## src/rtl/alu_pkg.sv

```systemverilog
// Shared op codes and stage FSM encoding for the ALU execute stage.
package alu_pkg;

    localparam logic [3:0] OP_AND  = 4'd0;
    localparam logic [3:0] OP_OR   = 4'd1;
    localparam logic [3:0] OP_ADD  = 4'd2;
    localparam logic [3:0] OP_SUB  = 4'd3;
    localparam logic [3:0] OP_SLL  = 4'd4;
    localparam logic [3:0] OP_SRL  = 4'd5;
    localparam logic [3:0] OP_XOR  = 4'd6;
    localparam logic [3:0] OP_SLT  = 4'd7;
    localparam logic [3:0] OP_NOR  = 4'd8;
    localparam logic [3:0] OP_LUI  = 4'd9;
    localparam logic [3:0] OP_ADDU = 4'd10;
    localparam logic [3:0] OP_SUBU = 4'd11;

    typedef enum logic [1:0] {
        ST_IDLE  = 2'd0,
        ST_SHIFT = 2'd1,
        ST_DONE  = 2'd2
    } state_t;

endpackage

```

## src/rtl/alu_exec_stage_if.sv

```systemverilog
// Request/response bundle between the ALU control side and the exec stage.
interface alu_exec_stage_if #(parameter int WIDTH = 32);

    logic             InValid;
    logic             InReady;
    logic [3:0]       OperationALU;
    logic [WIDTH-1:0] A;
    logic [WIDTH-1:0] B;
    logic [4:0]       Shamt;
    logic             OutValid;
    logic             OutReady;
    logic [WIDTH-1:0] Result;
    logic             Zero;
    logic             Overflow;

    modport master (
        output InValid, OperationALU, A, B, Shamt, OutReady,
        input  InReady, OutValid, Result, Zero, Overflow
    );

    modport slave (
        input  InValid, OperationALU, A, B, Shamt, OutReady,
        output InReady, OutValid, Result, Zero, Overflow
    );

endinterface

```

## src/rtl/alu_core.sv

```systemverilog
// Single-cycle combinational ALU ops. Shifts are sequenced by the stage and
// give 0 here; unused codes also give 0.
import alu_pkg::*;

module alu_core #(
    parameter int WIDTH = 32
) (
    input  logic [3:0]       op,
    input  logic [WIDTH-1:0] a,
    input  logic [WIDTH-1:0] b,
    output logic [WIDTH-1:0] result,
    output logic             overflow
);

    logic [WIDTH-1:0] sum;
    logic [WIDTH-1:0] diff;

    assign sum  = a + b;
    assign diff = a - b;

    // Op decode; signed overflow only for the trapping add/sub.
    always_comb begin
        result   = '0;
        overflow = 1'b0;
        case (op)
            OP_AND:  result = a & b;
            OP_OR:   result = a | b;
            OP_ADD: begin
                result   = sum;
                overflow = (a[WIDTH-1] == b[WIDTH-1]) && (sum[WIDTH-1] != a[WIDTH-1]);
            end
            OP_SUB: begin
                result   = diff;
                overflow = (a[WIDTH-1] != b[WIDTH-1]) && (diff[WIDTH-1] != a[WIDTH-1]);
            end
            OP_XOR:  result = a ^ b;
            OP_SLT:  result = {{(WIDTH-1){1'b0}}, ($signed(a) < $signed(b))};
            OP_NOR:  result = ~(a | b);
            OP_LUI:  result = {b[15:0], {(WIDTH-16){1'b0}}};
            OP_ADDU: result = sum;
            OP_SUBU: result = diff;
            default: result = '0;
        endcase
    end

endmodule

```

## src/rtl/alu_exec_stage.sv

```systemverilog
// ALU execute stage: valid/ready handshake, one-bit-per-cycle shifter for
// SLL/SRL, and a registered result held until the consumer takes it.
import alu_pkg::*;

module alu_exec_stage #(
    parameter int WIDTH = 32
) (
    input  logic              clk,
    input  logic              rst,
    alu_exec_stage_if.slave   bus
);

    state_t           state;
    state_t           state_nxt;
    logic             in_ready;
    logic             accept;
    logic             is_shift;
    logic             start_shift;
    logic             cnt_last;
    logic [4:0]       cnt;
    logic             shl;
    logic [WIDTH-1:0] work;
    logic [WIDTH-1:0] work_nxt;
    logic [WIDTH-1:0] core_res;
    logic             core_ovf;
    logic [WIDTH-1:0] imm_res;
    logic [WIDTH-1:0] res_q;
    logic             zero_q;
    logic             ovf_q;

    alu_core #(.WIDTH(WIDTH)) u_core (
        .op       (bus.OperationALU),
        .a        (bus.A),
        .b        (bus.B),
        .result   (core_res),
        .overflow (core_ovf)
    );

    // In DONE a new request may ride on the same edge the result is taken.
    assign in_ready    = (state == ST_IDLE) || ((state == ST_DONE) && bus.OutReady);
    assign accept      = bus.InValid && in_ready;
    assign is_shift    = (bus.OperationALU == OP_SLL) || (bus.OperationALU == OP_SRL);
    assign start_shift = accept && is_shift && (bus.Shamt != 5'd0);
    assign cnt_last    = (cnt == 5'd1);
    assign work_nxt    = shl ? (work << 1) : (work >> 1);
    // A zero-distance shift is just a pass-through of B.
    assign imm_res     = is_shift ? bus.B : core_res;

    assign bus.InReady  = in_ready;
    assign bus.OutValid = (state == ST_DONE);
    assign bus.Result   = res_q;
    assign bus.Zero     = zero_q;
    assign bus.Overflow = ovf_q;

    // State register.
    always_ff @(posedge clk) begin
        if (rst) state <= ST_IDLE;
        else     state <= state_nxt;
    end

    // Next state; requests arriving while shifting are dropped.
    always_comb begin
        state_nxt = state;
        case (state)
            ST_IDLE: begin
                if (accept) state_nxt = start_shift ? ST_SHIFT : ST_DONE;
            end
            ST_SHIFT: begin
                if (cnt_last) state_nxt = ST_DONE;
            end
            ST_DONE: begin
                if (accept)            state_nxt = start_shift ? ST_SHIFT : ST_DONE;
                else if (bus.OutReady) state_nxt = ST_IDLE;
            end
            default: state_nxt = ST_IDLE;
        endcase
    end

    // Datapath: capture immediate results or step the shifter.
    always_ff @(posedge clk) begin
        if (rst) begin
            work   <= '0;
            cnt    <= '0;
            shl    <= 1'b0;
            res_q  <= '0;
            zero_q <= 1'b0;
            ovf_q  <= 1'b0;
        end else if (accept) begin
            if (start_shift) begin
                work <= bus.B;
                cnt  <= bus.Shamt;
                shl  <= (bus.OperationALU == OP_SLL);
            end else begin
                res_q  <= imm_res;
                zero_q <= (imm_res == '0);
                ovf_q  <= is_shift ? 1'b0 : core_ovf;
            end
        end else if (state == ST_SHIFT) begin
            work <= work_nxt;
            cnt  <= cnt - 5'd1;
            if (cnt_last) begin
                res_q  <= work_nxt;
                zero_q <= (work_nxt == '0);
                ovf_q  <= 1'b0;
            end
        end
    end

endmodule

```

## src/flat_wrapper.sv

```systemverilog
// flat-port wrapper written by rule: the top's interface ports become plain ports
module alu_exec_stage_flat 
#(
    parameter int WIDTH = 32
)
  (clk, rst, bus_InValid, bus_OperationALU, bus_A, bus_B, bus_Shamt, bus_OutReady, bus_InReady, bus_OutValid, bus_Result, bus_Zero, bus_Overflow);
  alu_exec_stage_if #(.WIDTH(WIDTH)) bus_i ();
  input  logic clk;
  input  logic rst;
  input wire logic [$bits(bus_i.InValid)-1:0] bus_InValid;
  input wire logic [$bits(bus_i.OperationALU)-1:0] bus_OperationALU;
  input wire logic [$bits(bus_i.A)-1:0] bus_A;
  input wire logic [$bits(bus_i.B)-1:0] bus_B;
  input wire logic [$bits(bus_i.Shamt)-1:0] bus_Shamt;
  input wire logic [$bits(bus_i.OutReady)-1:0] bus_OutReady;
  output wire logic [$bits(bus_i.InReady)-1:0] bus_InReady;
  output wire logic [$bits(bus_i.OutValid)-1:0] bus_OutValid;
  output wire logic [$bits(bus_i.Result)-1:0] bus_Result;
  output wire logic [$bits(bus_i.Zero)-1:0] bus_Zero;
  output wire logic [$bits(bus_i.Overflow)-1:0] bus_Overflow;
  assign bus_i.InValid = bus_InValid;
  assign bus_i.OperationALU = bus_OperationALU;
  assign bus_i.A = bus_A;
  assign bus_i.B = bus_B;
  assign bus_i.Shamt = bus_Shamt;
  assign bus_i.OutReady = bus_OutReady;
  assign bus_InReady = bus_i.InReady;
  assign bus_OutValid = bus_i.OutValid;
  assign bus_Result = bus_i.Result;
  assign bus_Zero = bus_i.Zero;
  assign bus_Overflow = bus_i.Overflow;
  alu_exec_stage #(.WIDTH(WIDTH)) u_core (.clk(clk), .rst(rst), .bus(bus_i));
endmodule
```

## config.mk

```make
export PLATFORM = ihp-sg13g2
export DESIGN_NAME = alu_exec_stage_flat
export DESIGN_NICKNAME = d
export VERILOG_FILES = /design/src/rtl/alu_pkg.sv /design/src/rtl/alu_exec_stage_if.sv /design/src/rtl/alu_core.sv /design/src/rtl/alu_exec_stage.sv /design/src/flat_wrapper.sv
export SDC_FILE = /design/constraint.sdc
export NUM_CORES = 1
export LEC_CHECK = 0
export ABC_AREA = 1
export BUFFER_PORTS_ARGS = -buffer_cell sg13g2_buf_2
export CORE_ASPECT_RATIO = 0.7
export CORE_MARGIN = 22
export CORE_UTILIZATION = 45
export CTS_CLUSTER_DIAMETER = 80
export DETAILED_ROUTE_END_ITERATION = 8
export PLACE_DENSITY = 0.73
export SLEW_MARGIN = 0
export SYNTH_ARGS = -nofsm -noshare
export SYNTH_HDL_FRONTEND = slang
export SYNTH_SLANG_ARGS = --single-unit
```

## constraint.sdc

```tcl
create_clock -name clk -period 2.75 [get_ports clk]
set_input_delay 0.1375 -clock clk [delete_from_list [all_inputs] [get_ports clk]]
set_output_delay 0.1375 -clock clk [all_outputs]
set_load 0.005 [all_outputs]
```

==> flow_summary.json, run 1 <==
{
  "rrSetupSlack_ns": 0.29,
  "worst_ep_arrival_time_ns": 2.69,
  "viasPerCell": 6.17,
  "finalCriticalPeriod_ns": 2.52,
  "fin_skew_ns": 0.00492,
  "fp.dieH_um": 200,
  "p_clk_share_pct": 33.6,
  "yosysTopAreaCell": "dfrbpq_1",
  "rows": 41,
  "hold_violations": 0,
  "fin_tns_setup_ns": 0,
  "die_w_um": 267,
  "min_to": "u_core.bus.Overflow",
  "r2r_start": "u_core.state[1]",
  "holdCritPathClass": "input pin to register",
  "critPathBufInv": 1,
  "drcViolationCount": 0,
  "yosys_warnings": 1,
  "first_global_vias": 10400,
  "metal2_usage_pct": 24.9,
  "first_pass_iters": 7,
  "diodes": 0,
  "min_period_over_period_pct": 91.6,
  "relSlewSlack_pct": 87.5,
  "crit_path_top_delay_cell": "xor2_1",
  "synth_cells": 1467,
  "synth_top_area_share_pct": 23.2,
  "crit_path_start_kind": "input pin",
  "drt-metal2-wl_mm": 19.7,
  "antenna_found_initial": 0,
  "crit_top_cell": "nand2_2",
  "slew_viol_final": 0,
  "ir_worst_vdd_v": 0.00362,
  "grt_busiest_layer": "Metal2",
  "drv_fanout": 1,
  "status": "complete, but fails checks",
  "p_per_area_nw_per_um2": 207,
  "core_um2": 34500,
  "post-place-ws_ns": -0.0584,
  "design_area_um2": 18000,
  "root_buffer": "buf_8",
  "insertion_delay_ns": 0.30,
  "combinationalPowerShare_pct": 23.6,
  "p_sw_uw": 987,
  "clock_sinks": 74,
  "regToRegEndpoint": "u_core.bus.Zero",
  "antenna_left": 0,
  "final_cells": 1718,
  "grt-ovfl-total": 0,
  "clockBufferDepth": 2,
  "grtUsagemetal4_pct": 0.308,
  "dp_hpwl_mm": 36.8,
  "fin_ws_ns": 0.232,
  "grt_pass1_wl_mm": 67.7,
  "avgSynthCellArea_um2": 10.7,
  "wl_per_cell_um": 25.5,
  "crit_required_ns": 2.92,
  "max_stage_delay_ns": 0.17,
  "min_from": "rst",
  "cts_buffers": 17,
  "nWellTaps": 0,
  "gp_congestion": 0.554,
  "path_class": "input pin to register",
  "ys_seq_area_share_pct": 23.2,
  "tightest_slew_ns": 0.313,
  "cts_tree": "built",
  "grtUsagemetal3_pct": 18.7,
  "global_route.usage.total_pct": 10.8,
  "grt_max_degree": 17,
  "internal_power_mw": 2.75,
  "hold_depth": 2,
  "cts.reportedPaths.clkPinSlew_ns": 0.03,
  "vias": 10600,
  "violations": "max-fanout violations",
  "fmax_mhz": 397,
  "r2r_cells": 21,
  "place_area_um2": 17100,
  "dp.cells": 1691,
  "cp_top_family": "simple AND/OR/NAND/NOR gates",
  "nets": 1791,
  "routed_wl_mm": 43.8,
  "nFillCells": 2226,
  "dr_wl_metal4_mm": 3.03,
  "start_util_pct": 45.3,
  "cap_violations": 0,
  "cp_num_cells": 32,
  "critPathMaxFanout": 6,
  "setup_viol": 0,
  "synth.cell_area_um2": 15600,
  "total_leakage_power_nw": 1090,
  "layout-drive-gt1-share_pct": 13.8,
  "final_util_pct": 52.1,
  "drt_iter0_drc": 692,
  "htree_num_levels": 4,
  "pin_count": 113,
  "port_buffers": 112,
  "critPathCaptureType": "register",
  "synth_area_leaders": "dfrbpq_1, nor2_1, nand2_1, a21oi_1, o21ai_1",
  "synthToLayoutAreaGrowth_pct": 15.0,
  "die_area_um2": 53400,
  "wl_metal3_mm": 20.9,
  "synth_cell_types": 37,
  "switching_share_pct": 26.4,
  "seq_power_share_pct": 42.7,
  "synth_seq_cells": 74
}
## area by class of cell
| cell class | instances | area, µm² | area share, % |
|---|---|---|---|
| Clock buffer | 17 | 749 | 4.16 |
| Clock inverter | 6 | 32.7 | 0.181 |
| Inverter | 155 | 865 | 4.81 |
| Multi-Input combinational cell | 1146 | 10200 | 56.6 |
| Sequential cell | 74 | 3630 | 20.1 |
| Tie cell | 74 | 537 | 2.98 |
| Timing Repair Buffer | 246 | 2000 | 11.1 |
## power by group through the flow
stage	Combinational, mW	Clock (mW)	Sequential [mW]
after floorplan	0.593	0	1.60
after global placement	0.841	0	1.61
after detailed placement	0.853	0	1.61
after CTS	0.859	1.27	1.60
after global routing	0.978	1.32	1.60
final	0.882	1.26	1.60
## sequential cells by signal, summed over array words and instances (netlist names)
name / cells
u_core.bus.Result: 32
u_core.work: 32
u_core.cnt: 5
u_core.state: 2
u_core.bus.Overflow: 1
u_core.bus.Zero: 1
u_core.shl: 1
## cell families (layout without fill, tap and decap cells)
logic type             Yosys count  in the layout  synth area share [%]
AND/OR/NAND/NOR                729            729                  38.4
XOR/XNOR                        19             19                  1.76
multiplexers                     1              1                 0.116
AO/OA/AOI/OAI                  397            397                  24.5
buffers and inverters          246            424                  12.0
flip-flops                      74             74                  23.2
other                            1             74                0.0464
## worst max path at each step
stage	from	end	slack, ns
after detailed placement	bus_A[1]	u_core.bus.Zero	-0.06
after floorplan	bus_B[1]	u_core.bus.Zero	0.42
after global placement	bus_A[1]	u_core.bus.Zero	0.02
after global routing	bus_A[1]	u_core.bus.Zero	-0.02
after CTS	u_core.state[1]	u_core.bus.Zero	0.19
final	bus_B[1]	u_core.bus.Zero	0.23
## what timing repair did
item / CTS / global route
hold buffers: 0 / 0
hold endpoints to repair: 0 / 0
setup endpoints to repair: 0 / 4
setup buffers: 0 / 4
gates resized for setup: 0 / 12
## Yosys cell counts
| cell type | number |
|---|---|
| o21ai_1 | 160 |
| inv_4 | 2 |
| tiehi | 1 |
| nor3_1 | 21 |
| nand4_1 | 17 |
| a221oi_1 | 25 |
| xor2_1 | 1 |
| buf_16 | 1 |
| nor2_2 | 10 |
| nand3b_1 | 3 |
| nand2_2 | 64 |
| nand3_1 | 55 |
| a21oi_1 | 170 |
| or4_1 | 1 |
| or2_1 | 1 |
| buf_4 | 2 |
| inv_1 | 147 |
| inv_2 | 6 |
| and2_1 | 7 |
| buf_8 | 18 |
| buf_1 | 68 |
| nand2b_1 | 40 |
| mux2_1 | 1 |
| nand2b_2 | 1 |
| a22oi_1 | 30 |
| nand2_1 | 226 |
| nor2b_1 | 24 |
| dfrbpq_1 | 74 |
| nor4_1 | 11 |
| nor3_2 | 1 |
| or3_1 | 1 |
| nor2b_2 | 5 |
| a21o_1 | 9 |
| nor2_1 | 241 |
| xnor2_1 | 18 |
| buf_2 | 2 |
| a21oi_2 | 3 |
## metal layers
layer,share of wire (%),vias up
Metal5,0.44,-
Metal4,6.9,17
Metal3,48,512
Metal2,45,4769
Metal1,-,5296
## worst register-to-register path, delay by kind of cell, from the launching register on
| kind | cells | stage delay [ns] |
|---|---|---|
| simple gates | 19 | 2.06 |
| buf+inv | 1 | 0.04 |
| compound gates | 1 | 0.05 |
| flops | 1 | 0.18 |
## cells in the final DEF (no fill, tap or decap), types with 2 or more instances in the layout
master      n
a21oi_2     4
nand3_1    55
xnor2_1    18
nor2b_2     5
buf_2     116
and2_1      7
o21ai_1   160
nand2_1   218
nand3b_1    3
inv_1     153
nand4_1    17
nor3_2      2
nor2b_1    24
nand2b_1   40
a22oi_1    30
buf_1     130
inv_4       2
nand2_2    72
inv_2       6
dfrbpq_1   74
nor3_1     20
buf_16     16
nor2_2     11
nor2_1    240
tiehi      74
nor4_1     10
a21oi_1   169
a21o_1      9
a221oi_1   25
## per-stage QoR
| step | hold slack (ns) | total power [mW] |
|---|---|---|
| floorplan | 0.254 | 2.19 |
| global placement | 0.298 | 2.45 |
| detailed placement | 0.300 | 2.46 |
| CTS | 0.0248 | 3.73 |
| global route | 0.0318 | 3.90 |
| finish | 0.0304 | 3.73 |
(Power assumes the default switching activity.)
==> run 2: changes to the inputs <==
- BUFFER_PORTS_ARGS: -buffer_cell sg13g2_buf_2 -> -buffer_cell sg13g2_buf_4
==> run 2 against run 1 <==
  * The flow still finishes with violations (max-fanout violations)
  * Utilization is 1.3 points higher
  * Cell count is 1.5% lower
  * Clock power hardly changed
  * Sequential share of layout area is 0.48 points lower
  * Routed wire length is 0.56% lower
  * Clock-buffer cell count stayed put
  * Sequential power hardly changed
  * Register-to-register slack worse by 0.03 ns
  * Hold slack better by 0.033 ns
  * Critical endpoint is now u_core.bus.Overflow
  * Largest power group unchanged
==> flow_summary.json, run 2 (synthesized netlist as in run 1, its figures left out) <==
{
  "crit_top_cell": "nand2_2",
  "clockBufferDepth": 2,
  "ir_worst_vdd_v": 0.00415,
  "drt-metal2-wl_mm": 20.1,
  "fin_ws_ns": 0.187,
  "wl_metal3_mm": 20.7,
  "clock_sinks": 74,
  "cap_violations": 0,
  "finalCriticalPeriod_ns": 2.56,
  "crit_path_top_delay_cell": "a21oi_2",
  "wl_per_cell_um": 25.8,
  "fin_skew_ns": 0.00676,
  "nFillCells": 2118,
  "hold_violations": 0,
  "global_route.usage.total_pct": 10.7,
  "path_class": "input pin to register",
  "synthToLayoutAreaGrowth_pct": 17.8,
  "rsz0062_at_grt": "yes",
  "dr_wl_metal4_mm": 2.62,
  "start_util_pct": 45.3,
  "p_sw_uw": 984,
  "fp.dieH_um": 200,
  "p_clk_share_pct": 33.4,
  "antenna_found_initial": 0,
  "fmax_mhz": 390,
  "insertion_delay_ns": 0.30,
  "crit_required_ns": 2.92,
  "nWellTaps": 0,
  "die_area_um2": 53400,
  "min_period_over_period_pct": 93.2,
  "status": "complete, but fails checks",
  "worst_ep_arrival_time_ns": 2.73,
  "drt_iter0_drc": 751,
  "combinationalPowerShare_pct": 24.2,
  "cts_tree": "built",
  "post-place-ws_ns": -0.107,
  "min_from": "bus_Shamt[0]",
  "layout-drive-gt1-share_pct": 13.8,
  "seq_power_share_pct": 42.4,
  "drcViolationCount": 0,
  "vias": 10500,
  "dp_hpwl_mm": 36.4,
  "final_util_pct": 53.4,
  "worstSetupStartpoint": "bus_A[1]",
  "drv_fanout": 1,
  "final_cell_mix": "nor2_1, nand2_1, a21oi_1, o21ai_1, inv_1",
  "grt_max_degree": 17,
  "root_buffer": "buf_8",
  "critPathMaxFanout": 4,
  "crit_path_start_kind": "input pin",
  "diodes": 0,
  "cts.reportedPaths.clkPinSlew_ns": 0.03,
  "nets": 1765,
  "grt_pass1_wl_mm": 66.5,
  "relSlewSlack_pct": 74.1,
  "final_common_cell": "nor2_1",
  "rows": 41,
  "p_per_area_nw_per_um2": 204,
  "switching_share_pct": 26.1,
  "routed_wl_mm": 43.6,
  "regArea_um2": 3630,
  "first_global_vias": 10100,
  "antenna_left": 0,
  "pin_count": 113,
  "port_buffers": 112,
  "viasPerCell": 6.18,
  "cts_buffers": 17,
  "violations": "max-fanout violations",
  "gp_congestion": 0.555,
  "holdCritPathClass": "input pin to register",
  "fin_tns_setup_ns": 0,
  "die_w_um": 267,
  "tightest_slew_ns": 0.650,
  "setup_viol": 0,
  "htree_num_levels": 4,
  "max_stage_delay_ns": 0.10,
  "slew_viol_final": 0,
  "r2r_start": "u_core.state[1]",
  "first_pass_iters": 5,
  "grt-ovfl-total": 0,
  "internal_power_mw": 2.78,
  "multi_input_comb_area_um2": 10200,
  "total_leakage_power_nw": 1090,
  "core_um2": 34500,
  "critPathCaptureType": "register"
}
==> run 2: cell count changes in the layout (fill, tap and decap cells not counted), sizes merged <==
cell / change
buf: -27
dlygate4sd3: +1
==> run 2: stage by stage <==
step,cells,hold slack (ns),cell area (µm²),power [mW]
floorplan,1540,0.254,16200,2.19
global placement,1664,0.297,17500,2.48
detailed placement,1664,0.302,17500,2.49
CTS,1688,0.0496,18300,3.76
global route,1692,0.0617,18400,3.93
finish,1692,0.0639,18400,3.77
==> run 2: power groups by stage <==
stage / Sequential [mW] / Combinational [mW] / Clock, mW
after CTS: 1.60 / 0.888 / 1.28
after global routing: 1.60 / 1.01 / 1.32
final: 1.60 / 0.912 / 1.26
after global placement: 1.61 / 0.871 / 0
after detailed placement: 1.61 / 0.882 / 0
after floorplan: 1.60 / 0.593 / 0
==> run 2: repair_timing <==
action	in CTS	in global routing
setup buffers	0	4
endpoints found under the hold margin	7	0
resized for setup	0	9
endpoints found under the setup margin	0	3
hold buffers	1	0
==> run 2: final timing paths <==
path,cells past startpoint,slack (ns),endpoint
max,41,0.19,u_core.bus.Overflow
min,3,0.06,u_core.cnt[0]
max reg2reg,22,0.26,u_core.bus.Zero
min reg2reg,2,0.32,u_core.bus.Overflow
==> run 2: metal layers <==
layer	vias to the layer above	share of wire (%)	GRT usage [%]
Metal5	-	0.43	0
Metal2	4757	46	25.1
Metal3	439	47	18.4
Metal4	17	6.0	0.0583
Metal1	5249	-	-
==> run 2: worst max-delay path: cells and delay by family <==
kind	cells	cell delay, ns
simple gates	35	2.10
compound gates	3	0.27
buf+inv	3	0.21
==> run 2: cell type report <==
| cell class | count | share of cell area (%) |
|---|---|---|
| inverters | 155 | 4.69 |
| repair buffers | 220 | 13.2 |
| tie cells | 74 | 2.91 |
| clock inverters | 6 | 0.177 |
| clock buffers | 17 | 4.06 |
| multi-input cells | 1146 | 55.3 |
| flip-flops and latches | 74 | 19.7 |
==> run 3: changes to the inputs <==
- BUFFER_PORTS_ARGS: -buffer_cell sg13g2_buf_4 -> default
- DONT_BUFFER_PORTS: default -> 1
- PLACE_DENSITY: 0.73 -> 0.69
==> run 3 against run 2 <==
  * The flow still finishes with violations (max-fanout violations)
  * Combinational power down 13%
  * Via count down 1.2%
  * Non-clock buffer count down 71
  * Clock-buffer cell count unchanged
  * Routed wire length up 2.8%
  * Flip-flop and latch count unchanged
  * Die area unchanged
  * Utilization down 3.0 points
  * Sequential share of layout area up 1.2 points
  * Critical path depth down 9
  * Critical endpoint is now u_core.bus.Result[1]
  * Largest power group unchanged
==> flow_summary.json, run 3 (synthesized netlist as in run 1, its figures left out) <==
{
  "min_period_over_period_pct": 93.2,
  "cts_buffers": 17,
  "antenna_left": 0,
  "critPathMaxFanout": 2,
  "rows": 41,
  "gp_congestion": 0.549,
  "status": "complete, but fails checks",
  "root_buffer": "buf_8",
  "antenna_found_initial": 0,
  "nets": 1694,
  "vias": 10300,
  "final_common_cell": "nor2_1",
  "tightest_slew_ns": 0.362,
  "clock_sinks": 74,
  "crit_path_start_kind": "register",
  "hold_violations": 0,
  "total_leakage_power_nw": 1120,
  "layout-drive-gt1-share_pct": 7.71,
  "nFillCells": 2216,
  "routed_wl_mm": 44.8,
  "die_area_um2": 53400,
  "fin_skew_ns": 0.00587,
  "path_class": "register to register",
  "grt-ovfl-total": 0,
  "drcViolationCount": 0,
  "core_um2": 34500,
  "finalCriticalPeriod_ns": 2.56,
  "nWellTaps": 0,
  "pin_count": 113,
  "final_cell_mix": "nor2_1, nand2_1, a21oi_1, o21ai_1, inv_1",
  "power_mw": 3.66,
  "die_w_um": 267,
  "insertion_delay_ns": 0.30,
  "crit_required_ns": 2.92,
  "first_global_vias": 9910,
  "setup_viol": 0,
  "cts_tree": "built",
  "relSlewSlack_pct": 85.6,
  "crit_top_cell": "buf_1",
  "cp_top_family": "buffers and inverters",
  "slew_viol_final": 0,
  "wl_per_cell_um": 27.5,
  "htree_num_levels": 4,
  "cap_violations": 0,
  "fin_tns_setup_ns": 0,
  "critPathCaptureType": "register",
  "ir_worst_vdd_v": 0.00849,
  "max_stage_delay_ns": 0.18,
  "dp_hpwl_mm": 36.2,
  "port_buffers": 0,
  "grt_pass1_wl_mm": 67.4,
  "start_util_pct": 45.3,
  "holdCritPathClass": "input pin to register",
  "worst_ep_arrival_time_ns": 2.74,
  "design_area_um2": 17400,
  "first_pass_iters": 4,
  "grt_max_degree": 17,
  "fmax_mhz": 390,
  "synthToLayoutAreaGrowth_pct": 11.3,
  "viasPerCell": 6.35,
  "clockBufferDepth": 2,
  "p_per_area_nw_per_um2": 210,
  "critPathBufInv": 25,
  "drv_fanout": 1,
  "fp.dieH_um": 200,
  "drt_iter0_drc": 697,
  "violations": "max-fanout violations",
  "place_area_um2": 15900,
  "crit_path_top_delay_cell": "dfrbpq_2",
  "rrSetupSlack_ns": 0.19,
  "cts.reportedPaths.clkPinSlew_ns": 0.03,
  "global_route.usage.total_pct": 11.0
}
## run 3: cell type report
type	count	area [µm²]	area share [%]
Clock inverter	6	32.7	0.188
Multi-Input combinational cell	1146	10200	58.7
Antenna cell	8	43.5	0.250
Tie cell	74	537	3.09
Sequential cell	74	3630	20.8
Inverter	155	867	4.98
Timing Repair Buffer	149	1330	7.63
Clock buffer	17	749	4.30
## run 3: routing by layer
| metal | global-route usage, % | vias up | wire length, µm |
|---|---|---|---|
| Metal1 | - | 5112 | - |
| Metal2 | 25.6 | 4764 | 20500 |
| Metal3 | 18.6 | 443 | 21100 |
| Metal4 | 0.350 | 19 | 2820 |
| Metal5 | 0.217 | - | 339 |
## run 3: final timing paths
check	cells after the start	end	from
worst min-delay path	2	u_core.work[14]	bus_B[14]
worst min register to register	2	u_core.work[1]	u_core.work[1]
worst max register to register	32	u_core.bus.Result[1]	u_core.state[1]
worst max-delay path	32	u_core.bus.Result[1]	u_core.state[1]
## run 3: where the power goes
| group | total, mW | switching (mW) | internal, mW |
|---|---|---|---|
| logic | 0.793 | 0.515 | 0.278 |
| clock network | 1.27 | 0.388 | 0.876 |
| registers | 1.61 | 0.0450 | 1.56 |
## run 3: repair_timing
item,CTS,global route
setup endpoints to repair,1,2
pin swaps,2,7
hold buffers,27,0
endpoints found under the hold margin,32,0
gates resized for setup,2,13
setup buffers,26,1
## run 3: worst reg2reg max path: cells and delay by family, from the launching register on
family / cells / stage delay, ns
buffers and inverters: 25 / 1.66
AO/OA/AOI/OAI: 1 / 0.06
AND/OR/NAND/NOR: 6 / 0.55
flip-flops: 1 / 0.18
## run 3: through the flow
step | util, % | hold slack (ns) | worst slack, ns | instances
2_1_floorplan | - | 0.254 | 0.423 | 1540
3_3_place_gp | 46.0 | 0.195 | -0.0555 | 1546
3_5_place_dp | 46.0 | 0.196 | -0.0549 | 1546
4_1_cts | 50.1 | 0.000748 | 0.0264 | 1622
5_1_grt | 50.3 | 0.00244 | -0.0394 | 1621
6_report | 50.4 | 0.00454 | 0.186 | 1629
